### src/rtl/param_data_path.sv
// param_data_path
// Single-cycle style datapath: program counter, 16-bit instruction register,
// small register file, ALU with zero/negative/overflow flags, and memory
// address / store-data generation for an external RAM.
//
// Ports
//   clk               clock, all state updates on the rising edge
//   rst_n             synchronous reset, active HIGH despite the name
//   branch            PC load select: 1 = mem_addr, 0 = PC+1
//   pc_enable         PC update enable
//   ir_enable         IR load enable (loads data_in[15:0])
//   addr_sel          ram_addr select: 1 = mem_addr, 0 = PC
//   c_sel             write-back select: 1 = data_in, 0 = ALU result
//   operation         ALU op code
//   write_reg_enable  register-file write enable (destination = c field)
//   flags_reg_enable  flag register update enable
//   opcode            IR[15:11]
//   zero_op, neg_op, unsigned_overflow, signed_overflow  registered flags
//   ram_addr          memory address
//   data_out          store data (register selected by the a field)
//   data_in           memory read data
module param_data_path #(
  parameter int DATA_W = 16,
  parameter int ADDR_W = 5,
  parameter int REG_AW = 2
) (
  input  logic              clk,
  input  logic              rst_n,
  input  logic              branch,
  input  logic              pc_enable,
  input  logic              ir_enable,
  input  logic              addr_sel,
  input  logic              c_sel,
  input  logic [2:0]        operation,
  input  logic              write_reg_enable,
  input  logic              flags_reg_enable,
  output logic [4:0]        opcode,
  output logic              zero_op,
  output logic              neg_op,
  output logic              unsigned_overflow,
  output logic              signed_overflow,
  output logic [ADDR_W-1:0] ram_addr,
  output logic [DATA_W-1:0] data_out,
  input  logic [DATA_W-1:0] data_in
);

  localparam int NREG = 2 ** REG_AW;

  logic [15:0]        ir_reg;
  logic [ADDR_W-1:0]  pc_reg;
  logic               zero_reg, neg_reg, uov_reg, sov_reg;

  // Instruction fields; only the low REG_AW bits of each 2-bit field are used
  // and the fields are allowed to overlap each other and mem_addr.
  logic [REG_AW-1:0]  c_idx, a_idx, b_idx;
  logic [ADDR_W-1:0]  mem_addr;

  assign c_idx    = ir_reg[9 +: REG_AW];
  assign a_idx    = ir_reg[7 +: REG_AW];
  assign b_idx    = ir_reg[5 +: REG_AW];
  assign mem_addr = ir_reg[ADDR_W-1:0];
  assign opcode   = ir_reg[15:11];

  // ---------------------------------------------------------------- IR / PC
  always_ff @(posedge clk) begin
    if (rst_n) begin
      ir_reg <= '0;
    end else if (ir_enable) begin
      ir_reg <= data_in[15:0];
    end
  end

  always_ff @(posedge clk) begin
    if (rst_n) begin
      pc_reg <= '0;
    end else if (pc_enable) begin
      pc_reg <= branch ? mem_addr : pc_reg + ADDR_W'(1);
    end
  end

  assign ram_addr = addr_sel ? mem_addr : pc_reg;

  // ---------------------------------------------------------- register file
  // Each register lives in its own generate block so the whole file can be
  // cleared on reset. Reads are combinational from the current contents, so
  // a read of the register being written returns the old value.
  logic [DATA_W-1:0] rf [NREG];
  logic [DATA_W-1:0] bus_a, bus_b;
  logic [DATA_W-1:0] alu_res;
  logic [DATA_W-1:0] wb_data;

  assign wb_data = c_sel ? data_in : alu_res;

  for (genvar gi = 0; gi < NREG; gi++) begin : g_reg
    logic [DATA_W-1:0] q_reg;

    always_ff @(posedge clk) begin
      if (rst_n) begin
        q_reg <= '0;
      end else if (write_reg_enable && (c_idx == REG_AW'(gi))) begin
        q_reg <= wb_data;
      end
    end

    assign rf[gi] = q_reg;
  end

  assign bus_a    = rf[a_idx];
  assign bus_b    = rf[b_idx];
  assign data_out = bus_a;

  // -------------------------------------------------------------------- ALU
  // One extra bit on the adders captures carry out; for subtraction a set
  // carry means "no borrow", so unsigned overflow is its inverse.
  logic [DATA_W:0] sum_ext, diff_ext;
  logic            uov_next, sov_next;

  assign sum_ext  = {1'b0, bus_a} + {1'b0, bus_b};
  assign diff_ext = {1'b0, bus_a} + {1'b0, ~bus_b} + (DATA_W+1)'(1);

  always_comb begin
    alu_res  = '0;
    uov_next = 1'b0;
    sov_next = 1'b0;
    case (operation)
      3'b000: begin
        alu_res  = sum_ext[DATA_W-1:0];
        uov_next = sum_ext[DATA_W];
        sov_next = (bus_a[DATA_W-1] == bus_b[DATA_W-1]) &&
                   (sum_ext[DATA_W-1] != bus_a[DATA_W-1]);
      end
      3'b001: begin
        alu_res  = diff_ext[DATA_W-1:0];
        uov_next = ~diff_ext[DATA_W];
        sov_next = (bus_a[DATA_W-1] != bus_b[DATA_W-1]) &&
                   (diff_ext[DATA_W-1] != bus_a[DATA_W-1]);
      end
      3'b010:  alu_res = bus_a & bus_b;
      3'b011:  alu_res = bus_a | bus_b;
      3'b100:  alu_res = bus_a ^ bus_b;
      3'b101:  alu_res = bus_a;
      default: alu_res = '0;
    endcase
  end

  // ------------------------------------------------------------------ flags
  always_ff @(posedge clk) begin
    if (rst_n) begin
      zero_reg <= 1'b0;
      neg_reg  <= 1'b0;
      uov_reg  <= 1'b0;
      sov_reg  <= 1'b0;
    end else if (flags_reg_enable) begin
      zero_reg <= (alu_res == '0);
      neg_reg  <= alu_res[DATA_W-1];
      uov_reg  <= uov_next;
      sov_reg  <= sov_next;
    end
  end

  assign zero_op           = zero_reg;
  assign neg_op            = neg_reg;
  assign unsigned_overflow = uov_reg;
  assign signed_overflow   = sov_reg;

endmodule
### config.mk
export PLATFORM = asap7
export DESIGN_NAME = param_data_path
export DESIGN_NICKNAME = d
export VERILOG_FILES = /design/src/rtl/param_data_path.sv
export SDC_FILE = /design/constraint.sdc
export NUM_CORES = 1
export LEC_CHECK = 0
export BUFFER_PORTS_ARGS = -buffer_cell BUFx2_ASAP7_75t_R
export CAP_MARGIN = 20
export CORE_MARGIN = 1
export CORE_UTILIZATION = 55
export CORNER = BC
export DETAILED_ROUTE_END_ITERATION = 10
export PLACE_DENSITY = 0.72
export SLEW_MARGIN = 10
export SYNTH_ARGS = -nofsm -noshare
export SYNTH_HDL_FRONTEND = slang
export SYNTH_SLANG_ARGS = --single-unit
### constraint.sdc
# times in ps, capacitances in fF
create_clock -name clk -period 850 [get_ports clk]
set_input_delay 85 -clock clk [delete_from_list [all_inputs] [get_ports clk]]
set_output_delay 85 -clock clk [all_outputs]
set_load 0.5 [all_outputs]
==> impl_metrics.csv, run 1 <==
group,metric,value,unit
yosys,yosysSeqAreaShare,0.209,
yosys,yosys.area.top_type,"DFFHQNx1",
critical_path,timing.rr.start,"ir_reg[5]",
cells_and_area,fill_cells,1173,
drt,wl_m4,334,µm
critical_path,startpoint,"ir_reg[5]",
cells_and_area,layout-drive-gt1-share,0.421,
clock_tree,cts_made_buffers,9,
global_route,globalRouteTotalUtil,0.116,
cells_and_area,fin_area,128,µm²
cells_and_area,final_net_count,1042,
clock_tree,cts_buffer_depth,2,
global_route,grt_overflow,0,
cells_and_area,n_antenna_cell,0,
global_route,grt_pass1_wl,4290,µm
cells_and_area,area_growth,2.73,%
critical_path,start_kind,"register",
clock_tree,cts_hold_buf,0,
power_and_ir_drop,ir_drop,1.62,mV
drt,drc_errors,0,
place,io_buffers,57,
floorplanning,ioPinCount,58,
clock_tree,root_buffer,"BUFx4",
cells_and_area,final_cell_mix,"NAND2x1, OA211x2, DFFHQNx1",
power_and_ir_drop,switching_share,0.370,
power_and_ir_drop,power.density,4790,nW/µm²
global_route,grt_pass1_vias,7976,
power_and_ir_drop,pwr-share-comb,0.482,
floorplanning,dieArea,290,µm²
yosys,syn_area_per_cell,0.121,µm²
yosys,yosys.cell_types.count,49,
flow_run,drv_cap,0,
sta,setup_tns,0,ps
yosys,yosysWarnings,1,
cells_and_area,layout_commonest_cell,"NAND2x1",
floorplanning,dieWidth,17.0,µm
yosys,async_flop_share,0,
critical_path,r2r_cells,19,
sta,fin_crit_sh,0.760,
place,gp_congestion,0.660,
clock_tree,clkTransAtPathRegs,22,ps
floorplanning,die_h,17.0,µm
yosys,synth_top_flop_cell,"DFFHQNx1",
clock_tree,cts.sinks,89,
drt,avgViaCountPerCell,8.42,
cells_and_area,largest_reg_flops,64,
clock_tree,post_cts_resized,0,
critical_path,critPathCaptureType,"register",
place,place_area,125,µm²
critical_path,cp.required,898,ps
hold_path,hp-class,"register to register",
yosys,yosys-top-cells-area,"DFFHQNx1, NAND2x1, OA211x2, AO211x2, AND2x2",
critical_path,reg2reg_to,"g_reg[3].q_reg[15]",
sta,finalSetupViolations,0,
yosys,synth-seq-cells,89,
clock_tree,cts_tree,"built",
sta,final-max-slew-violation-count,0,
power_and_ir_drop,p_clk_frac,0.219,
drt,ant_nets,0,
power_and_ir_drop,leakage,81.9,nW
drt,initialDrtViolationCount,274,
yosys,netlist_area,124,µm²
drt,wl,2760,µm
power_and_ir_drop,pwr-share-seq,0.299,
critical_path,crit_fanout,29,
yosys,synth_top_area_frac,0.209,
floorplanning,initial_utilization,0.559,
clock_tree,htreeDepth,3,
floorplanning,coreArea,222,µm²
critical_path,cp.arrival,694,ps
sta,hold_violations,0,
sta,tightest_slew,202,ps
drt,route.m3.wl,1240,µm
drt,drt-pass1-iter-count,4,
critical_path,path_class,"register to register",
global_route,grt_max_degree,76,
hold_path,hold_depth,2,
drt,vias,9479,
critical_path,r2r_setup_slack,204,ps
sta,rsz0062_at_grt,"no",
yosys,syn-num-nets,1054,
yosys,syn_inst,1023,
critical_path,crit_path_end,"g_reg[3].q_reg[15]",
drt,drt-m2-wl,1150,µm
sta,relSlewSlack,0.368,
power_and_ir_drop,switchingPower,0.000226,W
floorplanning,rows,55,
clock_tree,clk_latency,50,ps
run_status,status,"finished, final reports clean",
place,place_hpwl,2100,µm
sta,skew,3.54,ps
power_and_ir_drop,cellInternalPower,0.000384,W
drt,wire_per_inst,2.45,µm
sta,fmax,1550,MHz
clock_tree,post-cts-setup-buffer-count,0,
sta,period_needed,646,ps
[area by class of cell]
class | count | area (µm²) | area share
clock buffers | 14 | 2.29 | 0.0180
clock inverters | 2 | 0.423 | 0.00332
inverters | 95 | 4.43 | 0.0348
multi-input cells | 756 | 86.8 | 0.681
flip-flops and latches | 89 | 26.0 | 0.204
well taps | 110 | 3.21 | 0.0252
repair buffers | 60 | 4.42 | 0.0346
[how the worst min path moves through the flow]
stage | start | endpoint | slack, ps
after detailed placement | zero_op | zero_op | 45
after global routing | zero_op | zero_op | 47
after global placement | zero_op | zero_op | 45
after CTS | zero_op | zero_op | 46
after floorplan | zero_op | zero_op | 43
final | zero_op | zero_op | 46
[cell usage after synthesis (28+ instances only)]
cell type  instances
DFFHQNx1          89
NAND2x1          135
AO21x1            53
OA21x2            45
MAJx2             32
INVx1             86
BUFx2             63
OAI21x1           28
OA211x2           99
AO211x2           36
AND2x2            73
[metal layers]
layer  vias up  track usage  share of wire
M1        3615            -              -
M4          45       0.0293           0.12
M3         632        0.211           0.45
M2        5187        0.309           0.42
M5           0       0.0173          0.014
M6           0            0              0
M7           -            0              0
[per-stage QoR]
stage	hold WS, ps	utilization	power [W]	worst slack [ps]	instances
after global placement	45.3	0.562	0.000480	212	1110
after global routing	46.9	0.574	0.000627	186	1126
after CTS	45.7	0.574	0.000609	210	1126
after detailed placement	45.1	0.562	0.000480	206	1110
final	45.6	0.574	0.000610	204	1126
after floorplan	42.9	-	0.000451	382	1023
[cell families (layout without fill, tap and decap cells)]
group	after synthesis	count (layout)	share of synthesized area
DFF	89	89	0.209
AOI/OAI and AO/OA	366	366	0.389
and+or+nand+nor	331	331	0.240
buffers and inverters	178	171	0.0917
xor gates and xnor gates	24	24	0.0315
adders and majority gates	35	35	0.0388
[power by group through the flow]
stage / sequential, W / clock [W] / combinational [W]
floorplan: 0.000184 / 0 / 0.000267
global placement: 0.000189 / 0 / 0.000291
detailed placement: 0.000188 / 0 / 0.000292
CTS: 0.000182 / 0.000134 / 0.000293
global route: 0.000183 / 0.000138 / 0.000306
finish: 0.000182 / 0.000134 / 0.000294
[worst max-delay path, stage by stage (launching register included)]
cell and delay [ps]:
DFFHQNx1 119, INVx1 96, OA211x2 67, AOI21x1 23
XNOR2x2 33, OR4x1 26, AO21x1 21, AOI221x1 12
OR2x2 20, MAJx2 20, MAJx2 22, FAx1 36
NOR2x1 11, AO21x1 17, AO21x1 14, AO22x1 19
AO21x2 21, OAI21x1 20, NAND2x1 8, OA211x2 27
Power figures use the tool's default switching activity.
==> inputs of run 2 (changes only) <==
- ABC_AREA: not set -> 1
- clock period: 850 -> 670 ps (I/O delays scaled with it)
==> impl_metrics.csv, run 2 <==
group,metric,value,unit
power_and_ir_drop,ir_drop,1.55,mV
sta,fmax,1960,MHz
floorplanning,initial_utilization,0.561,
clock_tree,clkTransAtPathRegs,21,ps
yosys,synth.most_common_cell,"NOR2x1",
clock_tree,cts_hold_buf,0,
place,gp_congestion,0.622,
yosys,syn_area_per_cell,0.115,µm²
sta,worst_slack,159,ps
hold_path,hold_depth,2,
cells_and_area,area_growth,2.56,%
yosys,yosys.area.top_type,"DFFHQNx1",
critical_path,start_kind,"register",
sta,rsz0062_at_grt,"no",
sta,final-max-slew-violation-count,0,
place,place_hpwl,2190,µm
sta,period_needed,511,ps
yosys,yosysSeqAreaShare,0.207,
hold_path,hp-class,"input port to register",
drt,avgViaCountPerCell,7.61,
place,io_buffers,57,
sta,fin_crit_sh,0.762,
run_status,status,"finished, final reports clean",
yosys,syn_inst,1091,
yosys,yosysWarnings,1,
critical_path,crit_path_end,"g_reg[3].q_reg[15]",
drt,initialDrtViolationCount,217,
power_and_ir_drop,power.density,5930,nW/µm²
yosys,async_flop_share,0,
clock_tree,post-cts-setup-buffer-count,0,
global_route,globalRouteTotalUtil,0.119,
cells_and_area,largest_reg_flops,64,
yosys,netlist_area,125,µm²
critical_path,startpoint,"ir_reg[6]",
yosys,syn-num-nets,1122,
clock_tree,cts_tree,"built",
cells_and_area,final_cell_mix,"NOR2x1, AOI21x1, AO21x1",
drt,ant_nets,0,
cells_and_area,final_net_count,1134,
floorplanning,ioPinCount,58,
critical_path,path_class,"register to register",
cells_and_area,layout-drive-gt1-share,0.192,
yosys,yosys.cell_types.count,42,
flow_run,drv_cap,0,
clock_tree,cts.sinks,89,
drt,vias,9261,
clock_tree,clk_latency,49,ps
drt,wl,2800,µm
sta,relSlewSlack,0.335,
cells_and_area,layout_commonest_cell,"NOR2x1",
yosys,yosys-top-cells-area,"DFFHQNx1, NOR2x1, AOI21x1, OAI21x1, AO21x1",
critical_path,cp.required,706,ps
clock_tree,cts_made_buffers,9,
place,dp_slack,168,ps
cells_and_area,n_antenna_cell,0,
sta,finalSetupViolations,0,
global_route,grt_pass1_vias,8230,
floorplanning,die_h,17.1,µm
global_route,grt_overflow,0,
sta,tightest_slew,213,ps
global_route,grt_pass1_wl,4350,µm
drt,wire_per_inst,2.30,µm
yosys,synth-seq-cells,89,
yosys,synth_top_area_frac,0.207,
place,place_area,127,µm²
clock_tree,root_buffer,"BUFx4",
critical_path,cp.arrival,546,ps
critical_path,critPathCaptureType,"register",
drt,drt-pass1-iter-count,4,
sta,setup_tns,0,ps
sta,holdWs,31.6,ps
floorplanning,coreArea,223,µm²
clock_tree,htreeDepth,3,
yosys,synth_top_flop_cell,"DFFHQNx1",
sta,skew,3.45,ps
critical_path,timing.rr.start,"ir_reg[6]",
critical_path,r2r_cells,20,
floorplanning,dieWidth,17.1,µm
yosys,synth_common_cells,"NOR2x1, AOI21x1, AO21x1",
power_and_ir_drop,leakage,73.2,nW
global_route,grt_max_degree,72,
floorplanning,rows,55,
clock_tree,post_cts_resized,0,
floorplanning,dieArea,292,µm²
clock_tree,cts_buffer_depth,2,
critical_path,r2r_setup_slack,159,ps
drt,drc_errors,0,
critical_path,reg2reg_to,"g_reg[3].q_reg[15]",
sta,hold_violations,0,
critical_path,crit_fanout,19,
cells_and_area,fin_area,128,µm²
==> run 2: cell types whose count changed after synthesis, sizes merged, moves of 36 or more <==
cell	delta
AO211	-36
NAND2	-45
NOR2	+192
AND2	-64
AOI21	+108
OA211	-91
OAI21	+70
AO21	+69
==> run 2: layer usage <==
metal  share of wire  wire (µm)  vias to the layer above  global-route usage
M1                 -          -                     3655                   -
M2              0.41       1140                     5106               0.308
M3              0.48       1330                      462               0.233
M4              0.10        290                       38              0.0194
M5             0.012         33                        0              0.0158
M6                 0          0                        0                   0
M7                 0          0                        -                   0
==> run 2: worst max-delay path, cell delays in order, from the launching register on <==
cell and delay [ps]:
DFFHQNx1 93, INVx6 40, OAI21x1 15, NOR2x1 15, NOR2x1 19, XOR2x2 34, INVx3 12, NOR2x1 17
INVx1 10, OAI21x1 15, NAND2x1 13, OAI21x1 16, AO32x1 33, FAx1 36, OR4x1 29, AND3x1 12
OA211x2 26, OAI21x1 10, INVx1 8, AO21x2 24, AOI21x1 10
==> run 2: per-stage QoR <==
stage | util | instances | total power [W]
finish | 0.576 | 1217 | 0.000762
global route | 0.576 | 1217 | 0.000786
CTS | 0.576 | 1217 | 0.000761
detailed placement | 0.568 | 1202 | 0.000635
global placement | 0.568 | 1202 | 0.000633
floorplan | - | 1091 | 0.000593
==> run 2: worst min-delay path by stage <==
stage                                 start                end
after floorplan           unsigned_overflow  unsigned_overflow
after global placement    unsigned_overflow  unsigned_overflow
after detailed placement  unsigned_overflow  unsigned_overflow
after CTS                        data_in[4]          ir_reg[4]
after global routing             data_in[5]          ir_reg[5]
final                            data_in[5]          ir_reg[5]
==> run 2: cell families (layout without fill, tap and decap cells) <==
| kind of cell | count (synthesis) | after routing | synth area share |
|---|---|---|---|
| XOR/XNOR | 18 | 18 | 0.0232 |
| AND/OR/NAND/NOR | 353 | 353 | 0.265 |
| flip-flops | 89 | 89 | 0.207 |
| AO/OA/AOI/OAI | 445 | 445 | 0.399 |
| adder cells (fa/ha/maj) | 7 | 7 | 0.00909 |
| buffers and inverters | 179 | 195 | 0.0956 |
==> run 2: layout make-up <==
class	instances	area, µm²
Clock inverter	2	0.219
Multi-Input combinational cell	823	87.2
Fill cell	1284	94.6
Timing Repair Buffer	59	4.33
Tap cell	110	3.21
Clock buffer	13	1.62
Sequential cell	89	26.0
Inverter	121	5.80
==> run 2: power by group <==
| group | switching, W | internal, W | total (W) |
|---|---|---|---|
| logic | 0.000260 | 0.000140 | 0.000400 |
| clock network | 0.0000713 | 0.0000620 | 0.000133 |
| registers | 0.0000137 | 0.000215 | 0.000229 |
